[src/rtl/mem_pkg.sv]
// Shared defaults and port-index constants for the two-port memory arbiter.
package mem_pkg;
  localparam int DATA_W_DEF = 16;
  localparam int ADDR_W_DEF = 16;
  localparam int DEPTH_DEF  = 1024;
  localparam int NPORTS     = 2;

  localparam logic PORT0 = 1'b0;
  localparam logic PORT1 = 1'b1;

  // Consecutive waiting cycles after which a requester jumps the queue.
  localparam logic [3:0] STARVE_LIM = 4'd4;
endpackage

[src/rtl/rr_arb2.sv]
// Two-way round-robin arbiter with a saturating wait counter per requester
// that forces a grant once a port has waited STARVE_LIM cycles.
module rr_arb2
  import mem_pkg::*;
(
  input  logic       clk,
  input  logic       rst_n,
  input  logic [1:0] req,
  output logic [1:0] gnt
);

  logic            prio_q, prio_d;
  logic [1:0][3:0] wait_q, wait_d;
  logic [1:0]      starved;
  logic [1:0]      raw;

  always_comb begin
    starved = '0;
    for (int i = 0; i < NPORTS; i++)
      starved[i] = req[i] && (wait_q[i] >= STARVE_LIM);

    raw = '0;
    if (starved == 2'b11)   raw[prio_q] = 1'b1;
    else if (starved[0])    raw[PORT0]  = 1'b1;
    else if (starved[1])    raw[PORT1]  = 1'b1;
    else if (req == 2'b11)  raw[prio_q] = 1'b1;
    else                    raw         = req;

    // No grant may escape while the block is held in reset.
    gnt = rst_n ? raw : 2'b00;

    prio_d = prio_q;
    if (gnt[PORT0])      prio_d = PORT1;
    else if (gnt[PORT1]) prio_d = PORT0;

    wait_d = '0;
    for (int i = 0; i < NPORTS; i++)
      if (req[i] && !gnt[i])
        wait_d[i] = (wait_q[i] == 4'hF) ? 4'hF : wait_q[i] + 4'd1;
  end

  always_ff @(posedge clk or negedge rst_n) begin
    if (!rst_n) begin
      prio_q <= PORT0;
      wait_q <= '0;
    end else begin
      prio_q <= prio_d;
      wait_q <= wait_d;
    end
  end

endmodule

[src/rtl/mem_arbiter.sv]
// Two-port single-memory arbiter: one access per cycle, registered read data
// with latency 1, and an error pulse for out-of-range addresses.
module mem_arbiter
  import mem_pkg::*;
#(
  parameter int DATA_W = DATA_W_DEF,
  parameter int ADDR_W = ADDR_W_DEF,
  parameter int DEPTH  = DEPTH_DEF
) (
  input  logic              clk,
  input  logic              rst_n,
  input  logic              req0,
  input  logic              req1,
  input  logic              wr0,
  input  logic              wr1,
  input  logic [ADDR_W-1:0] addr0,
  input  logic [ADDR_W-1:0] addr1,
  input  logic [DATA_W-1:0] wdata0,
  input  logic [DATA_W-1:0] wdata1,
  output logic              gnt0,
  output logic              gnt1,
  output logic              rvalid0,
  output logic              rvalid1,
  output logic [DATA_W-1:0] rdata0,
  output logic [DATA_W-1:0] rdata1,
  output logic              err0,
  output logic              err1,
  output logic [ADDR_W-1:0] mem_raddr,
  output logic [ADDR_W-1:0] mem_waddr,
  output logic [DATA_W-1:0] mem_data_in,
  output logic              mem_we,
  output logic              mem_ren,
  input  logic [DATA_W-1:0] mem_data_out
);

  localparam logic [ADDR_W:0] DEPTH_L = (ADDR_W+1)'(DEPTH);

  logic [1:0]              gnt;
  logic                    any_gnt, legal;
  logic                    sel_wr;
  logic [ADDR_W-1:0]       sel_addr;
  logic [DATA_W-1:0]       sel_wdata;
  logic [1:0]              rvalid_q, rvalid_d;
  logic [1:0]              err_q, err_d;
  logic [1:0][DATA_W-1:0]  rdata_q, rdata_d;

  rr_arb2 u_arb (
    .clk   (clk),
    .rst_n (rst_n),
    .req   ({req1, req0}),
    .gnt   (gnt)
  );

  assign gnt0 = gnt[PORT0];
  assign gnt1 = gnt[PORT1];

  always_comb begin
    any_gnt   = |gnt;
    sel_wr    = gnt[PORT1] ? wr1    : wr0;
    sel_addr  = gnt[PORT1] ? addr1  : addr0;
    sel_wdata = gnt[PORT1] ? wdata1 : wdata0;
    legal     = {1'b0, sel_addr} < DEPTH_L;

    // Every memory-side output is zeroed unless it carries a legal access.
    mem_we      = any_gnt && legal && sel_wr;
    mem_ren     = any_gnt && legal && !sel_wr;
    mem_waddr   = mem_we  ? sel_addr  : '0;
    mem_data_in = mem_we  ? sel_wdata : '0;
    mem_raddr   = mem_ren ? sel_addr  : '0;
  end

  always_comb begin
    rvalid_d = gnt & {2{mem_ren}};
    err_d    = gnt & {2{any_gnt && !legal}};
    rdata_d  = rdata_q;
    for (int i = 0; i < NPORTS; i++)
      if (rvalid_d[i]) rdata_d[i] = mem_data_out;
  end

  always_ff @(posedge clk or negedge rst_n) begin
    if (!rst_n) begin
      rvalid_q <= '0;
      err_q    <= '0;
      rdata_q  <= '0;
    end else begin
      rvalid_q <= rvalid_d;
      err_q    <= err_d;
      rdata_q  <= rdata_d;
    end
  end

  assign rvalid0 = rvalid_q[PORT0];
  assign rvalid1 = rvalid_q[PORT1];
  assign err0    = err_q[PORT0];
  assign err1    = err_q[PORT1];
  assign rdata0  = rdata_q[PORT0];
  assign rdata1  = rdata_q[PORT1];

endmodule
[config.mk]
export PLATFORM = asap7
export DESIGN_NAME = mem_arbiter
export DESIGN_NICKNAME = d
export VERILOG_FILES = /design/src/rtl/mem_pkg.sv /design/src/rtl/rr_arb2.sv /design/src/rtl/mem_arbiter.sv
export SDC_FILE = /design/constraint.sdc
export NUM_CORES = 1
export LEC_CHECK = 0
export BUFFER_PORTS_ARGS = -buffer_cell BUFx4_ASAP7_75t_R
export CORE_ASPECT_RATIO = 0.6
export CORE_MARGIN = 2
export CORE_UTILIZATION = 44
export CORNER = WC
export DETAILED_ROUTE_END_ITERATION = 6
export PLACE_DENSITY = 0.79
export SETUP_SLACK_MARGIN = 40.0
export SLEW_MARGIN = 10
export SYNTH_ARGS = -nofsm -noshare
export SYNTH_HDL_FRONTEND = slang
export SYNTH_HIERARCHICAL = 1
export SYNTH_MINIMUM_KEEP_SIZE = 0
export SYNTH_SLANG_ARGS = --single-unit
[constraint.sdc]
# times in ps, capacitances in fF
create_clock -name clk -period 582 [get_ports clk]
set_input_delay 116.4 -clock clk [delete_from_list [all_inputs] [get_ports clk]]
set_output_delay 116.4 -clock clk [all_outputs]
set_load 1 [all_outputs]
[asap7_excerpts/config.mk]
# Some lines of asap7/config.mk
# A value set with ?= is a default, which the design's own settings replace.
export DONT_USE_CELLS          = *x1p*_ASAP7* *xp*_ASAP7*
export DONT_USE_CELLS          += SDF* ICG*
export MIN_ROUTING_LAYER       ?= M2
export MIN_CLK_ROUTING_LAYER   ?= M4
export MAX_ROUTING_LAYER       ?= M7
[asap7_excerpts/tech.lef]
# Some lines of asap7/lef/asap7_tech_1x_201209.lef
LAYER M1
  TYPE ROUTING ;
  DIRECTION VERTICAL ;
  PITCH 0.036 ;
  WIDTH 0.018 ;
END M1
LAYER M2
  TYPE ROUTING ;
  DIRECTION HORIZONTAL ;
  WIDTH 0.018 ;
  PITCH 0.045 0.036 ;
END M2
LAYER M3
  TYPE ROUTING ;
  DIRECTION VERTICAL ;
  PITCH 0.036 ;
  WIDTH 0.018 ;
END M3
LAYER M4
  TYPE ROUTING ;
  DIRECTION HORIZONTAL ;
  PITCH 0.048 ;
  WIDTH 0.024 ;
END M4
LAYER M5
  TYPE ROUTING ;
  DIRECTION VERTICAL ;
  PITCH 0.048 ;
  WIDTH 0.024 ;
END M5
LAYER M6
  TYPE ROUTING ;
  DIRECTION HORIZONTAL ;
  PITCH 0.064 ;
  WIDTH 0.032 ;
END M6
LAYER M7
  TYPE ROUTING ;
  DIRECTION VERTICAL ;
  PITCH 0.064 ;
  WIDTH 0.032 ;
  TYPE ROUTING ;
  DIRECTION VERTICAL ;
END M7
# Some lines of asap7/lef/asap7sc7p5t_28_R_1x_220121a.lef
SITE asap7sc7p5t
  CLASS CORE ;
  SIZE 0.054 BY 0.270 ;
END asap7sc7p5t
[asap7_excerpts/setRC.tcl]
# Some lines of asap7/setRC.tcl
# kohm/um and fF/um, for estimates until the routed wires are extracted.
set_layer_rc -layer M2 -resistance 4.62311E-02 -capacitance 1.84542E-01
set_layer_rc -layer M3 -resistance 3.63251E-02 -capacitance 1.53955E-01
set_layer_rc -layer M4 -resistance 2.03083E-02 -capacitance 1.89434E-01
set_layer_rc -layer M5 -resistance 1.93005E-02 -capacitance 1.71593E-01
set_layer_rc -layer M6 -resistance 1.18619E-02 -capacitance 1.76146E-01
set_layer_rc -layer M7 -resistance 1.25311E-02 -capacitance 1.47030E-01
set_wire_rc -signal -resistance 3.23151E-02 -capacitance 1.73323E-01
set_wire_rc -clock -resistance 5.13971E-02 -capacitance 1.44549E-01
[asap7_excerpts/cells.lib]
/* Excerpt of the cell library that the flow read, with its values unchanged. It holds, for a
   selection of cell families, the type with the most total area after synthesis of run 1. Some
   cells of the worst setup path after layout of run 1 are included. Delay tables are given for some
   arcs of that path, cut to the rows and columns near its slews and loads. Where several tables fit
   an arc's edges, the slowest sets its delay; tables that set no delay on this path are left out.
   Further tables are examples, with their first few index points only. Units and nominal
   conditions, the same in each file, are given once. Everything else is left out. */
/* asap7/lib/NLDM/asap7sc7p5t_AO_RVT_SS_nldm_211120.lib.gz */
library (asap7sc7p5t_AO_RVT_SS_nldm_211120) {
  delay_model : table_lookup;
  capacitive_load_unit (1,ff);
  leakage_power_unit : "1pW";
  time_unit : "1ps";
  voltage_unit : "1V";
  input_threshold_pct_fall : 50;
  input_threshold_pct_rise : 50;
  nom_temperature : 100;
  nom_voltage : 0.63;
  output_threshold_pct_fall : 50;
  output_threshold_pct_rise : 50;
  slew_lower_threshold_pct_fall : 10;
  slew_lower_threshold_pct_rise : 10;
  slew_upper_threshold_pct_fall : 90;
  slew_upper_threshold_pct_rise : 90;
  operating_conditions (PVT_0P63V_100C) {
    process : 1;
    temperature : 100;
    voltage : 0.63;
  }
  cell (AO211x2_ASAP7_75t_R) {
    area : 0.23328;
    leakage_power () {
      value : 2513.79;
    }
    pin (Y) {
      direction : output;
      function : "(A1 * A2) + (B) + (C)";
    }
    pin (A1) {
      direction : input;
      capacitance : 0.843544;
    }
    pin (A2) {
      direction : input;
      capacitance : 0.793978;
    }
    pin (B) {
      direction : input;
      capacitance : 0.768002;
    }
    pin (C) {
      direction : input;
      capacitance : 0.807729;
    }
  }
}
/* asap7/lib/NLDM/asap7sc7p5t_INVBUF_RVT_SS_nldm_220122.lib.gz */
library (asap7sc7p5t_INVBUF_RVT_SS_nldm_211120) {
  lu_table_template (delay_template_7x7_x1) {
    variable_1 : input_net_transition;
    variable_2 : total_output_net_capacitance;
  }
  cell (BUFx2_ASAP7_75t_R) {
    area : 0.0729;
    leakage_power () {
      value : 1885.9;
    }
    pin (Y) {
      direction : output;
      function : "A";
    }
    pin (A) {
      direction : input;
      capacitance : 0.5065;
    }
  }
  cell (BUFx4_ASAP7_75t_R) {
    area : 0.10206;
    pin (Y) {
      direction : output;
      function : "A";
      timing () {
        related_pin : "A";
        timing_sense : positive_unate;
        timing_type : combinational;
        cell_fall (delay_template_7x7_x1) {
          index_1 ("10, 20");
          index_2 ("2.88, 5.76");
          values ( \
            "41.3493, 46.899", \
            "44.8485, 50.4083" \
          );
        }
      }
    }
    pin (A) {
      direction : input;
      capacitance : 0.511385;
    }
  }
}
/* asap7/lib/NLDM/asap7sc7p5t_OA_RVT_SS_nldm_211120.lib.gz */
library (asap7sc7p5t_OA_RVT_SS_nldm_211120) {
  cell (OA21x2_ASAP7_75t_R) {
    area : 0.10206;
    leakage_power () {
      value : 2495.68;
    }
    pin (Y) {
      direction : output;
      function : "(A1 * B) + (A2 * B)";
    }
    pin (A1) {
      direction : input;
      capacitance : 0.513005;
    }
    pin (A2) {
      direction : input;
      capacitance : 0.542924;
    }
    pin (B) {
      direction : input;
      capacitance : 0.531608;
    }
  }
}
/* asap7/lib/NLDM/asap7sc7p5t_SEQ_RVT_SS_nldm_220123.lib */
library (asap7sc7p5t_SEQ_RVT_SS_nldm_220123) {
  lu_table_template (delay_template_7x7) {
    variable_1 : input_net_transition;
    variable_2 : total_output_net_capacitance;
  }
  power_lut_template (passive_power_template_7x1) {
    variable_1 : input_transition_time;
  }
  cell (DFFASRHQNx1_ASAP7_75t_R) {
    area : 0.37908;
    leakage_power () {
      value : 4004.39;
    }
    pin (QN) {
      direction : output;
      function : "IQN";
      timing () {
        related_pin : "CLK";
        timing_sense : non_unate;
        timing_type : rising_edge;
        cell_fall (delay_template_7x7) {
          index_1 ("20, 40");
          index_2 ("1.44, 2.88");
          values ( \
            "95.2297, 109.433", \
            "102.134, 116.347" \
          );
        }
      }
    }
    pin (CLK) {
      direction : input;
      capacitance : 0.433982;
      internal_power () {
        when : "(!D * !RESETN * !SETN * !QN)";
        rise_power (passive_power_template_7x1) {
          index_1 ("5, 10, 20");
          values ( \
            "0.212268, 0.210696, 0.208206" \
          );
        }
      }
    }
    pin (D) {
      direction : input;
      capacitance : 0.527811;
    }
    pin (RESETN) {
      direction : input;
      capacitance : 0.704025;
    }
    pin (SETN) {
      direction : input;
      capacitance : 1.02641;
    }
    ff (IQN,IQNN) {
      clear : "!SETN";
      clocked_on : "CLK";
      next_state : "!D";
      preset : "!RESETN";
    }
  }
}
/* asap7/lib/NLDM/asap7sc7p5t_SIMPLE_RVT_SS_nldm_211120.lib.gz */
library (asap7sc7p5t_SIMPLE_RVT_SS_nldm_211120) {
  lu_table_template (delay_template_7x7_x1) {
    variable_1 : input_net_transition;
    variable_2 : total_output_net_capacitance;
  }
  cell (AND2x2_ASAP7_75t_R) {
    area : 0.08748;
    leakage_power () {
      value : 2258.46;
    }
    pin (Y) {
      direction : output;
      function : "(A * B)";
      timing () {
        related_pin : "A";
        timing_sense : positive_unate;
        timing_type : combinational;
        cell_fall (delay_template_7x7_x1) {
          index_1 ("40, 80");
          index_2 ("1.44, 2.88, 5.76");
          values ( \
            "42.3114, 47.0452, 55.0957", \
            "54.4402, 59.4088, 67.629" \
          );
        }
      }
    }
    pin (A) {
      direction : input;
      capacitance : 0.447496;
    }
    pin (B) {
      direction : input;
      capacitance : 0.490388;
    }
  }
  cell (MAJx2_ASAP7_75t_R) {
    area : 0.13122;
    pin (Y) {
      direction : output;
      function : "(A * B) + (A * C) + (B * C)";
      timing () {
        related_pin : "C";
        timing_sense : positive_unate;
        timing_type : combinational;
        when : "(A * !B)";
        cell_rise (delay_template_7x7_x1) {
          index_1 ("40, 80");
          index_2 ("1.44, 2.88");
          values ( \
            "42.7124, 48.5517", \
            "51.3244, 57.3344" \
          );
        }
      }
    }
    pin (A) {
      direction : input;
      capacitance : 0.55588;
    }
    pin (B) {
      direction : input;
      capacitance : 1.04623;
    }
    pin (C) {
      direction : input;
      capacitance : 0.882621;
    }
  }
  cell (NAND2x1_ASAP7_75t_R) {
    area : 0.08748;
    pin (Y) {
      direction : output;
      function : "(!A) + (!B)";
      timing () {
        related_pin : "B";
        timing_sense : negative_unate;
        timing_type : combinational;
        cell_rise (delay_template_7x7_x1) {
          index_1 ("40, 80");
          index_2 ("0.72, 1.44, 2.88, 5.76");
          values ( \
            "23.1055, 29.3877, 39.2225, 57.8283", \
            "30.7731, 39.3122, 52.6255, 72.7843" \
          );
        }
      }
    }
    pin (A) {
      direction : input;
      capacitance : 0.924899;
    }
    pin (B) {
      direction : input;
      capacitance : 0.924444;
    }
  }
}
Word level (Yosys, flattened, before mapping)
Index checks and enable logic that the tools add are counted.
Operators by class
  reduce and logical (&&, ||, !) cells: 15
  $add $sub $neg: 2
  mux-type cells: 21
  equal/unequal tests: 4
  magnitude comparators: 5
  bitwise logic cells: 2
Operators by type and width (count)
  16-bit two-way mux: 5
  16-bit by 11-bit less-than comparator with 1-bit output (second input constant): 1
  4-bit two-way mux: 4
  1-bit logical AND: 9
  4-bit by 1-bit adder with 4-bit output (second input constant): 2
  4-bit == test (second input constant): 2
  4-bit by 3-bit greater-or-equal comparator with 1-bit output (second input constant): 2
  1-bit two-way mux: 8
  2-bit two-way mux: 3
  2-bit AND: 2
  2-bit == test (second input constant): 2
  1-bit zero test: 4
  1-bit by 2-bit less-than comparator with 1-bit output (second input constant): 1
  2-bit nonzero test: 1
  2-bit OR reduction: 1
  1-bit demux with 1-bit select: 1
  1-bit greater-or-equal comparator (second input constant): 1
Storage, ports and cells
  register bits after elaboration: 45
  input port bits: 86
  output and inout port bits: 88

Depth between registers and ports, before layout
Gate-level depths: netlist of run 1.
  word-level depth: 14
  gate-level depth with buffers: 11
  depth with buffers taken out: 7

Cells and area by module
Netlist of run 1, hierarchy kept.
Modules (own cells, without submodules)
  mem_arbiter: cells an instance 280, area an instance 38.404 sq um, times used 1
  rr_arb2: cells an instance 63, area an instance 8.602 sq um, times used 1

Worst setup path after synthesis of run 1
No wires, ideal clock.
  path kind: register -> output
  from: reg u_arb/wait_q[6] (netlist name)
  to: out mem_raddr[1]
  stages on the path, launching flop included: 11
  arrival time: 490.9 ps
  required time: 465.6 ps
  path slack: -25.3 ps
  buffers on the path: 3
  path through: DFFASRHQNx1 -> BUFx6f -> AND2x4 -> MAJx2 -> AOI21x1 -> INVx1 -> OR4x1 -> BUFx3 -> AOI211x1 -> BUFx2 -> AND2x2
Between the ends
  longest elaborated chain between the ends: 11
RTL lines
  start: declaration: RTL line rr_arb2.sv:13  | logic [1:0][3:0] wait_q, wait_d;
  start signal: assignment: RTL line rr_arb2.sv:48  | wait_q <= wait_d;
  4-bit by 3-bit greater-or-equal comparator with 1-bit output *: RTL line rr_arb2.sv:20  | starved[i] = req[i] && (wait_q[i] >= STARVE_LIM);
  1-bit logical AND *: RTL line rr_arb2.sv:20
  1-bit two-way mux: RTL line rr_arb2.sv:25  | else if (starved[1]) raw[PORT1] = 1'b1;
  1-bit two-way mux: RTL line rr_arb2.sv:24  | else if (starved[0]) raw[PORT0] = 1'b1;
  2-bit two-way mux *: RTL line rr_arb2.sv:23  | if (starved == 2'b11) raw[prio_q] = 1'b1;
  2-bit two-way mux *: RTL line rr_arb2.sv:30  | gnt = rst_n ? raw : 2'b00;
  via gnt1: RTL line mem_arbiter.sv:21  | output logic gnt1,
  16-bit two-way mux: RTL line mem_arbiter.sv:60  | sel_addr = gnt[PORT1] ? addr1 : addr0;
  16-bit by 11-bit less-than comparator with 1-bit output: RTL line mem_arbiter.sv:62  | legal = {1'b0, sel_addr} < DEPTH_L;
  1-bit logical AND: RTL line mem_arbiter.sv:66  | mem_ren = any_gnt && legal && !sel_wr;
  1-bit logical AND *: RTL line mem_arbiter.sv:66
  via mem_ren: RTL line mem_arbiter.sv:32  | output logic mem_ren,
  16-bit two-way mux *: RTL line mem_arbiter.sv:69  | mem_raddr = mem_ren ? sel_addr : '0;
  end: declaration: RTL line mem_arbiter.sv:28  | output logic [ADDR_W-1:0] mem_raddr,
The timed path passes the listed nets; every way through them passes the cells marked *.

Worst setup path after layout of run 1
  from: reg u_arb/wait_q[2] (netlist name)
  to: out mem_data_in[13]
Between the ends
  longest elaborated chain between the ends: 10
RTL lines
  4-bit by 3-bit greater-or-equal comparator with 1-bit output *: RTL line rr_arb2.sv:20
  1-bit logical AND *: RTL line rr_arb2.sv:20
  2-bit == test / 1-bit two-way mux (equally long branches): RTL line rr_arb2.sv:23, rr_arb2.sv:24
  2-bit two-way mux *: RTL line rr_arb2.sv:23
  2-bit two-way mux *: RTL line rr_arb2.sv:30
  16-bit two-way mux: RTL line mem_arbiter.sv:60
  16-bit by 11-bit less-than comparator with 1-bit output: RTL line mem_arbiter.sv:62
  1-bit logical AND (2 in a row): RTL line mem_arbiter.sv:65  | mem_we = any_gnt && legal && sel_wr;
  16-bit two-way mux *: RTL line mem_arbiter.sv:68  | mem_data_in = mem_we ? sel_wdata : '0;
  end: declaration: RTL line mem_arbiter.sv:30  | output logic [DATA_W-1:0] mem_data_in,
Mark *: on every way between the ends. The rest lies on a longest branch, timed or not.

The excerpt's cells in the synthesized netlist of run 1
Cells by type
  DFFASRHQNx1: count 45, area 17.059 sq um
  AND2x2: count 55, area 4.811 sq um
  AO211x2: count 17, area 3.966 sq um
  BUFx2: count 31, area 2.260 sq um
  OA21x2: count 20, area 2.041 sq um
  NAND2x1: count 6, area 0.525 sq um
  MAJx2: count 1, area 0.131 sq um
  types not in the excerpt (22): count 168, area 16.213 sq um
  total: count 343, area 47.006 sq um

Slew, load and delay along the final worst setup path of run 1
Loads are pin plus wire capacitance. Wire resistance can move a delay away from a plain table lookup.
Start of the path
  path kind: register -> output
  clock arrival at the launching flip-flop: 82.1 ps
Arcs
  DFFASRHQNx1: pins CLK to QN, edges rise to fall, input wire delay 0.0 ps, input transition 38.4 ps, fanout 2, load 1.90 fF, arc delay 106.0 ps, output arrival 188.1 ps
  NAND2x1: pins B to Y, edges fall to rise, input wire delay 0.3 ps, input transition 50.7 ps, fanout 2, load 2.02 fF, arc delay 36.3 ps, output arrival 224.7 ps
  MAJx2: pins C to Y, edges rise to rise, input wire delay 0.4 ps, input transition 45.2 ps, fanout 2, load 1.79 fF, arc delay 45.2 ps, output arrival 270.3 ps
  AOI21x1: pins A2 to Y, edges rise to fall, input wire delay 0.3 ps, input transition 22.6 ps, fanout 4, load 3.23 fF, arc delay 26.5 ps, output arrival 297.1 ps
  BUFx2: pins A to Y, edges fall to fall, input wire delay 0.2 ps, input transition 41.3 ps, fanout 2, load 1.24 fF, arc delay 39.6 ps, output arrival 337.0 ps
  BUFx2: pins A to Y, edges fall to fall, input wire delay 0.2 ps, input transition 14.4 ps, fanout 2, load 1.68 fF, arc delay 31.6 ps, output arrival 368.8 ps
  BUFx2: pins A to Y, edges fall to fall, input wire delay 0.1 ps, input transition 16.2 ps, fanout 13, load 7.48 fF, arc delay 47.7 ps, output arrival 416.6 ps
  AND2x2: pins A to Y, edges fall to fall, input wire delay 2.0 ps, input transition 47.0 ps, fanout 1, load 0.82 fF, arc delay 42.4 ps, output arrival 461.0 ps
  AO21x1: pins B to Y, edges fall to fall, input wire delay 0.1 ps, input transition 13.0 ps, fanout 1, load 0.90 fF, arc delay 34.4 ps, output arrival 495.5 ps
  AND2x2: pins B to Y, edges fall to fall, input wire delay 0.1 ps, input transition 16.9 ps, fanout 1, load 0.57 fF, arc delay 29.8 ps, output arrival 525.3 ps
  BUFx4: pins A to Y, edges fall to fall, input wire delay 0.0 ps, input transition 11.5 ps, fanout 1, load 1.23 fF, arc delay 38.7 ps, output arrival 564.1 ps
At the end point
  arrival time: 564.2 ps
  required time: 465.6 ps
  path slack: -98.6 ps

==> out/metrics.cfg, run 1 <==
[logic_synthesis]
synthAdderAreaFrac_pct = 0.279
netlist_instances = 343
synth-seq-cells = 45
netlist_area_sq_um = 47.0
synth-simple-area-share_pct = 18.9
synth_comb_area_leader = compound AO/OA/AOI/OAI gates
ys_warn_count = 33
synth_xor_area_share_pct = 0
yosys.cell_types.count = 29
avgSynthCellArea_sq_um = 0.137
synth_compound_gate_area_share_pct = 32.3
synth_seq_area_share_pct = 36.3

[floorplanning]
rows = 29
dieArea_sq_um = 208
die_y_um = 12.0
die_w_um = 17.3
start_util_pct = 45.2
core_sq_um = 104
num_io_pins = 174

[grt]
grt_pass1_wl_mm = 2.09
track_usage_pct = 7.86
grt_max_degree = 49
grt_pass1_vias = 3896
overflow = 0

[setup_path]
reg2reg_from = u_arb/wait_q[2]
crit_required_ps = 466
cp_data_arrival_time_ps = 564
crit_fanout = 13
critPathKind = reg -> out
startpoint = u_arb/wait_q[2]
startpoint_type = register
cp-end-kind = output port

[power_and_ir_drop]
p_int_uw = 106
pwr-share-comb_pct = 33.8
power_uw = 153
ir_worst_vdd_v = 0.000973
p_leak_nw = 1070
p_per_area_mw_per_mm2 = 2210
swShare_pct = 30.3
pwr-share-clk_pct = 26.7
p_sw_uw = 46.5
seq_power_share_pct = 39.4

[clock_tree]
htreeDepth = 2
cts_max_path_buffers = 2
clock-sinks = 45
cts_tree = built
cts_inserted_buffers = 5
clk_pin_slew_worst_paths_ps = 38
root_buffer = BUFx4
worstSkewPairLatency_ps = 82

[layout]
insertedDiodeCount = 0
final_area_sq_um = 69.4
final_cell_mix = BUFx4 (149), AND2x2 (46), DFFASRHQNx1 (45), TIEHIx1 (45), INVx1 (44)
fin_nets = 642
layout-drive-gt1-share_pct = 56.1
ff_latch_area_sq_um = 17.1
area_growth_pct = 47.7
mostFrequentLayoutCell = BUFx4
multiInputGateArea_sq_um = 24.8
nFillCells = 495

[placement]
portBuffers = 161
placed_cell_area_sq_um = 66.0
gp_congestion = 0.586
dp_hpwl_mm = 1.15

[detailed_routing]
drc = 0
drt_iter0_markers = 68
via_count = 4016
wire_per_inst_um = 2.29
detail-route-antenna-nets = 0
wl_m3_um = 589
route.layer.m2.wl_um = 423
viasPerCell = 6.54
first_pass_iters = 4
wl_mm = 1.40
m4WireLength_um = 236

[timing]
fin_skew_ps = 5.30
min_period_ps = 681
max_clock_freq_ghz = 1.47
final.setup.worst_slack_ps = -98.6
tightest_slew_ps = 216
max-slew-margin-rel_pct = 32.6
hold_viol = 0
rsz0062_at_grt = true
slew_viol_final = 0
fin_crit_sh_pct = 117
finalSetupViolCount = 38
setup_tns_ps = -3370

[min_path]
hold_path_class = in -> reg
hold_start = mem_data_out[3]

[run_status]
status = finished with violations
violations = negative setup slack

[job]
maxCapViolCount = 0

state kept, by name (all words and copies together), names as in the netlist:
signal,flops
rdata1,16
u_arb/wait_q,8
err_q,2
rvalid_q,2
rdata0,16
u_arb/prio_q,1
cell families after synthesis:
| family | count (synthesis) |
|---|---|
| compound gates | 114 |
| fa+ha+maj | 1 |
| buf+inv | 88 |
| flops | 45 |
| other cells | 3 |
| simple gates | 92 |
layer usage:
metal / GRT usage [%] / vias to the layer above / part of all wire [%]
M7: 0 / - / 0
M6: 0 / 0 / 0
M5: 4.83 / 0 / 11
M4: 6.62 / 122 / 17
M3: 13.7 / 333 / 42
M2: 14.1 / 2075 / 30
M1: - / 1486 / -
timing repair:
item / CTS / global route
cloned: 2 / 0
endpoints found under the setup margin: 72 / 73
gates resized for setup: 25 / 34
pin swaps: 3 / 2
hold buffers: 0 / 0
setup buffers: 8 / 2
synthesized netlist by cell type:
master | count | share of area [%]
AO21x1 | 31 | 5.8
INVx2 | 1 | 0.12
MAJx2 | 1 | 0.28
BUFx4f | 2 | 0.50
AND2x2 | 55 | 10
AO211x2 | 17 | 8.4
AND2x4 | 11 | 3.4
INVx1 | 45 | 4.2
TIEHIx1 | 2 | 0.19
DFFASRHQNx1 | 45 | 36
BUFx6f | 6 | 1.9
AND4x1 | 2 | 0.43
OAI21x1 | 2 | 0.50
OR3x1 | 3 | 0.56
NAND2x1 | 6 | 1.1
BUFx3 | 3 | 0.56
OR4x1 | 5 | 1.1
TIELOx1 | 1 | 0.093
AO32x1 | 2 | 0.50
AND3x1 | 4 | 0.74
AOI21x1 | 20 | 5.0
NOR2x1 | 3 | 0.56
OR2x2 | 2 | 0.37
OA21x2 | 20 | 4.3
OA211x2 | 3 | 0.74
AO221x1 | 1 | 0.31
BUFx2 | 31 | 4.8
NAND3x1 | 1 | 0.34
AOI211x1 | 18 | 6.7
stage by stage:
| step | setup WS (ps) | hold WS (ps) | utilization [%] | std cells |
|---|---|---|---|---|
| final | -98.6 | 73.1 | 66.7 | 614 |
| after global routing | -119 | 70.1 | 66.7 | 614 |
| after CTS | -94.1 | 71.2 | 65.5 | 612 |
| after detailed placement | -11.4 | 85.1 | 63.4 | 595 |
| after global placement | 1.03 | 83.5 | 63.4 | 595 |
| after floorplan | -17.0 | 81.1 | - | 397 |
worst max-delay path: stages, from the launching register on:
cell,delay [ps]
DFFASRHQNx1,106
NAND2x1,36
MAJx2,45
AOI21x1,27
BUFx2,40
BUFx2,32
BUFx2,48
AND2x2,42
AO21x1,34
AND2x2,30
BUFx4,39
area by class of cell:
cell class              instances  area share, %
clock buffers                   6           1.03
clock inverters                 1          0.105
inverters                      46           2.94
multi-input cells             207           35.7
flip-flops and latches         45           24.6
well taps                      58           2.44
tie cells                      57           3.59
repair buffers                194           29.6
power groups by stage:
stage | logic [mW] | registers (mW) | clock network, mW
after CTS | 0.0511 | 0.0604 | 0.0413
after detailed placement | 0.0490 | 0.0621 | 0
after global routing | 0.0544 | 0.0606 | 0.0434
final | 0.0519 | 0.0605 | 0.0410
after global placement | 0.0484 | 0.0619 | 0
after floorplan | 0.0256 | 0.0620 | 0
final timing paths:
kind	endpoint	slack [ps]	depth (start not counted)
setup / recovery	mem_data_in[13]	-99	10
hold reg to reg	rdata1[13]	84	1
min in group asynchronous	u_arb/wait_q[4]	100	2
hold / removal	rdata1[3]	73	3
max in group asynchronous	rvalid_q[1]	426	2
setup reg to reg	rdata1[12]	15	9
Note: power is estimated with default switching activity, not from simulation.
==> run 2, diff against run 1 <==
- CORE_UTILIZATION: 44 -> 42
- PLACE_DENSITY: 0.79 -> 0.76
==> out/metrics.cfg, run 2 (same netlist as run 1, synthesis figures left out) <==
[detailed_routing]
wire_per_inst_um = 2.22
via_count = 3946
drt_iter0_markers = 74
detail-route-antenna-nets = 0
drc = 0
wl_mm = 1.38
viasPerCell = 6.35
first_pass_iters = 2

[timing]
max-slew-margin-rel_pct = 48.3
hold_viol = 0
fin_skew_ps = 6.83
slew_viol_final = 0
finalSetupViolCount = 38
tightest_slew_ps = 165
fin_hold_ws_ps = 63.6
final.setup.worst_slack_ps = -91.8
max_clock_freq_ghz = 1.48
rsz0062_at_grt = true
min_period_ps = 674
fin_crit_sh_pct = 116

[placement]
dp_hpwl_mm = 1.12
portBuffers = 161
dp_worst_setup_slack_ps = -19.0
placed_cell_area_sq_um = 66.3
gp_congestion = 0.599

[setup_path]
crit_required_ps = 466
reg2reg_from = u_arb/wait_q[6]
startpoint_type = register
cp_data_arrival_time_ps = 557
r2r_slack_ps = 12
critPathKind = reg -> out
reg2reg_to = rdata1[1]
cp-end-kind = output port
crit_fanout = 11
r2r_cells = 10

[layout]
final_cell_mix = BUFx4 (139), DFFASRHQNx1 (45), TIEHIx1 (45), INVx1 (44), AND2x2 (44)
final_area_sq_um = 70.5
nFillCells = 543
fin_nets = 648
mostFrequentLayoutCell = BUFx4
area_growth_pct = 49.9
insertedDiodeCount = 0
post-route-util_pct = 66.4
layout-drive-gt1-share_pct = 56.7

[run_status]
status = finished with violations
violations = negative setup slack

[floorplanning]
die_w_um = 17.7
rows = 29
num_io_pins = 174
dieArea_sq_um = 215
start_util_pct = 44.3
core_sq_um = 106
die_y_um = 12.2

[power_and_ir_drop]
p_per_area_mw_per_mm2 = 2160
ir_worst_vdd_v = 0.000919
p_leak_nw = 1110

[clock_tree]
clock-sinks = 45
cts_inserted_buffers = 5
ctsHoldBuffers = 0
cts_tree = built
cts_max_path_buffers = 2
htreeDepth = 2
worstSkewPairLatency_ps = 85
clk_pin_slew_worst_paths_ps = 44
root_buffer = BUFx4

[grt]
grt_pass1_wl_mm = 2.10
grt_max_degree = 38
overflow = 0
track_usage_pct = 7.65
grt_pass1_vias = 3840

[job]
maxCapViolCount = 0

[min_path]
hold_path_class = in -> async

run 2: where the power goes:
group | switching, mW | internal [mW]
sequential | 0.00262 | 0.0576
clock | 0.0261 | 0.0149
combinational | 0.0207 | 0.0294
total | 0.0494 | 0.102
run 2: timing repair:
item | 4_1_cts | 5_1_grt
gates cloned | 3 | 0
setup endpoints to repair | 72 | 74
pin swaps | 26 | 2
setup buffers | 7 | 2
gates resized for setup | 60 | 17
run 2: worst max path at each step:
stage	startpoint	to
global route	u_arb/wait_q[7]	mem_raddr[5]
finish	u_arb/wait_q[6]	mem_raddr[1]
detailed placement	u_arb/wait_q[6]	mem_raddr[5]
CTS	u_arb/wait_q[7]	mem_data_in[14]
floorplan	u_arb/wait_q[6]	mem_waddr[0]
global placement	u_arb/wait_q[6]	mem_raddr[4]
run 2: cell type report:
cell class | instances | area (sq um) | share of cell area, %
Sequential cell | 45 | 17.1 | 24.2
Multi-Input combinational cell | 207 | 24.8 | 35.2
Clock inverter | 3 | 0.510 | 0.724
Inverter | 46 | 2.04 | 2.90
Timing Repair Buffer | 200 | 21.4 | 30.3
Tie cell | 57 | 2.49 | 3.54
Clock buffer | 5 | 0.510 | 0.724
Tap cell | 58 | 1.69 | 2.40
run 2: worst max-delay path, stage by stage, from the launching register on:
cell         delay [ps]
DFFASRHQNx1         105
AND2x4               39
MAJx2                43
AOI21x1              35
INVx2                21
OR4x1                65
BUFx3                35
AOI211x1             26
BUFx6f               37
AND2x2               31
BUFx4                34
run 2: stage by stage:
step                      std cells  total power [mW]  TNS [ps]
after floorplan                 397            0.0876      -355
after global placement          601             0.112     -71.0
after detailed placement        601             0.112      -220
after CTS                       619             0.153     -3208
after global routing            621             0.158     -4059
final                           621             0.152     -3122
run 2: routing by layer:
layer	wire length, um	GRT usage (%)
M2	455	15.4
M7	0	0
M3	550	12.8
M4	244	6.50
M5	127	3.40
M6	0	0
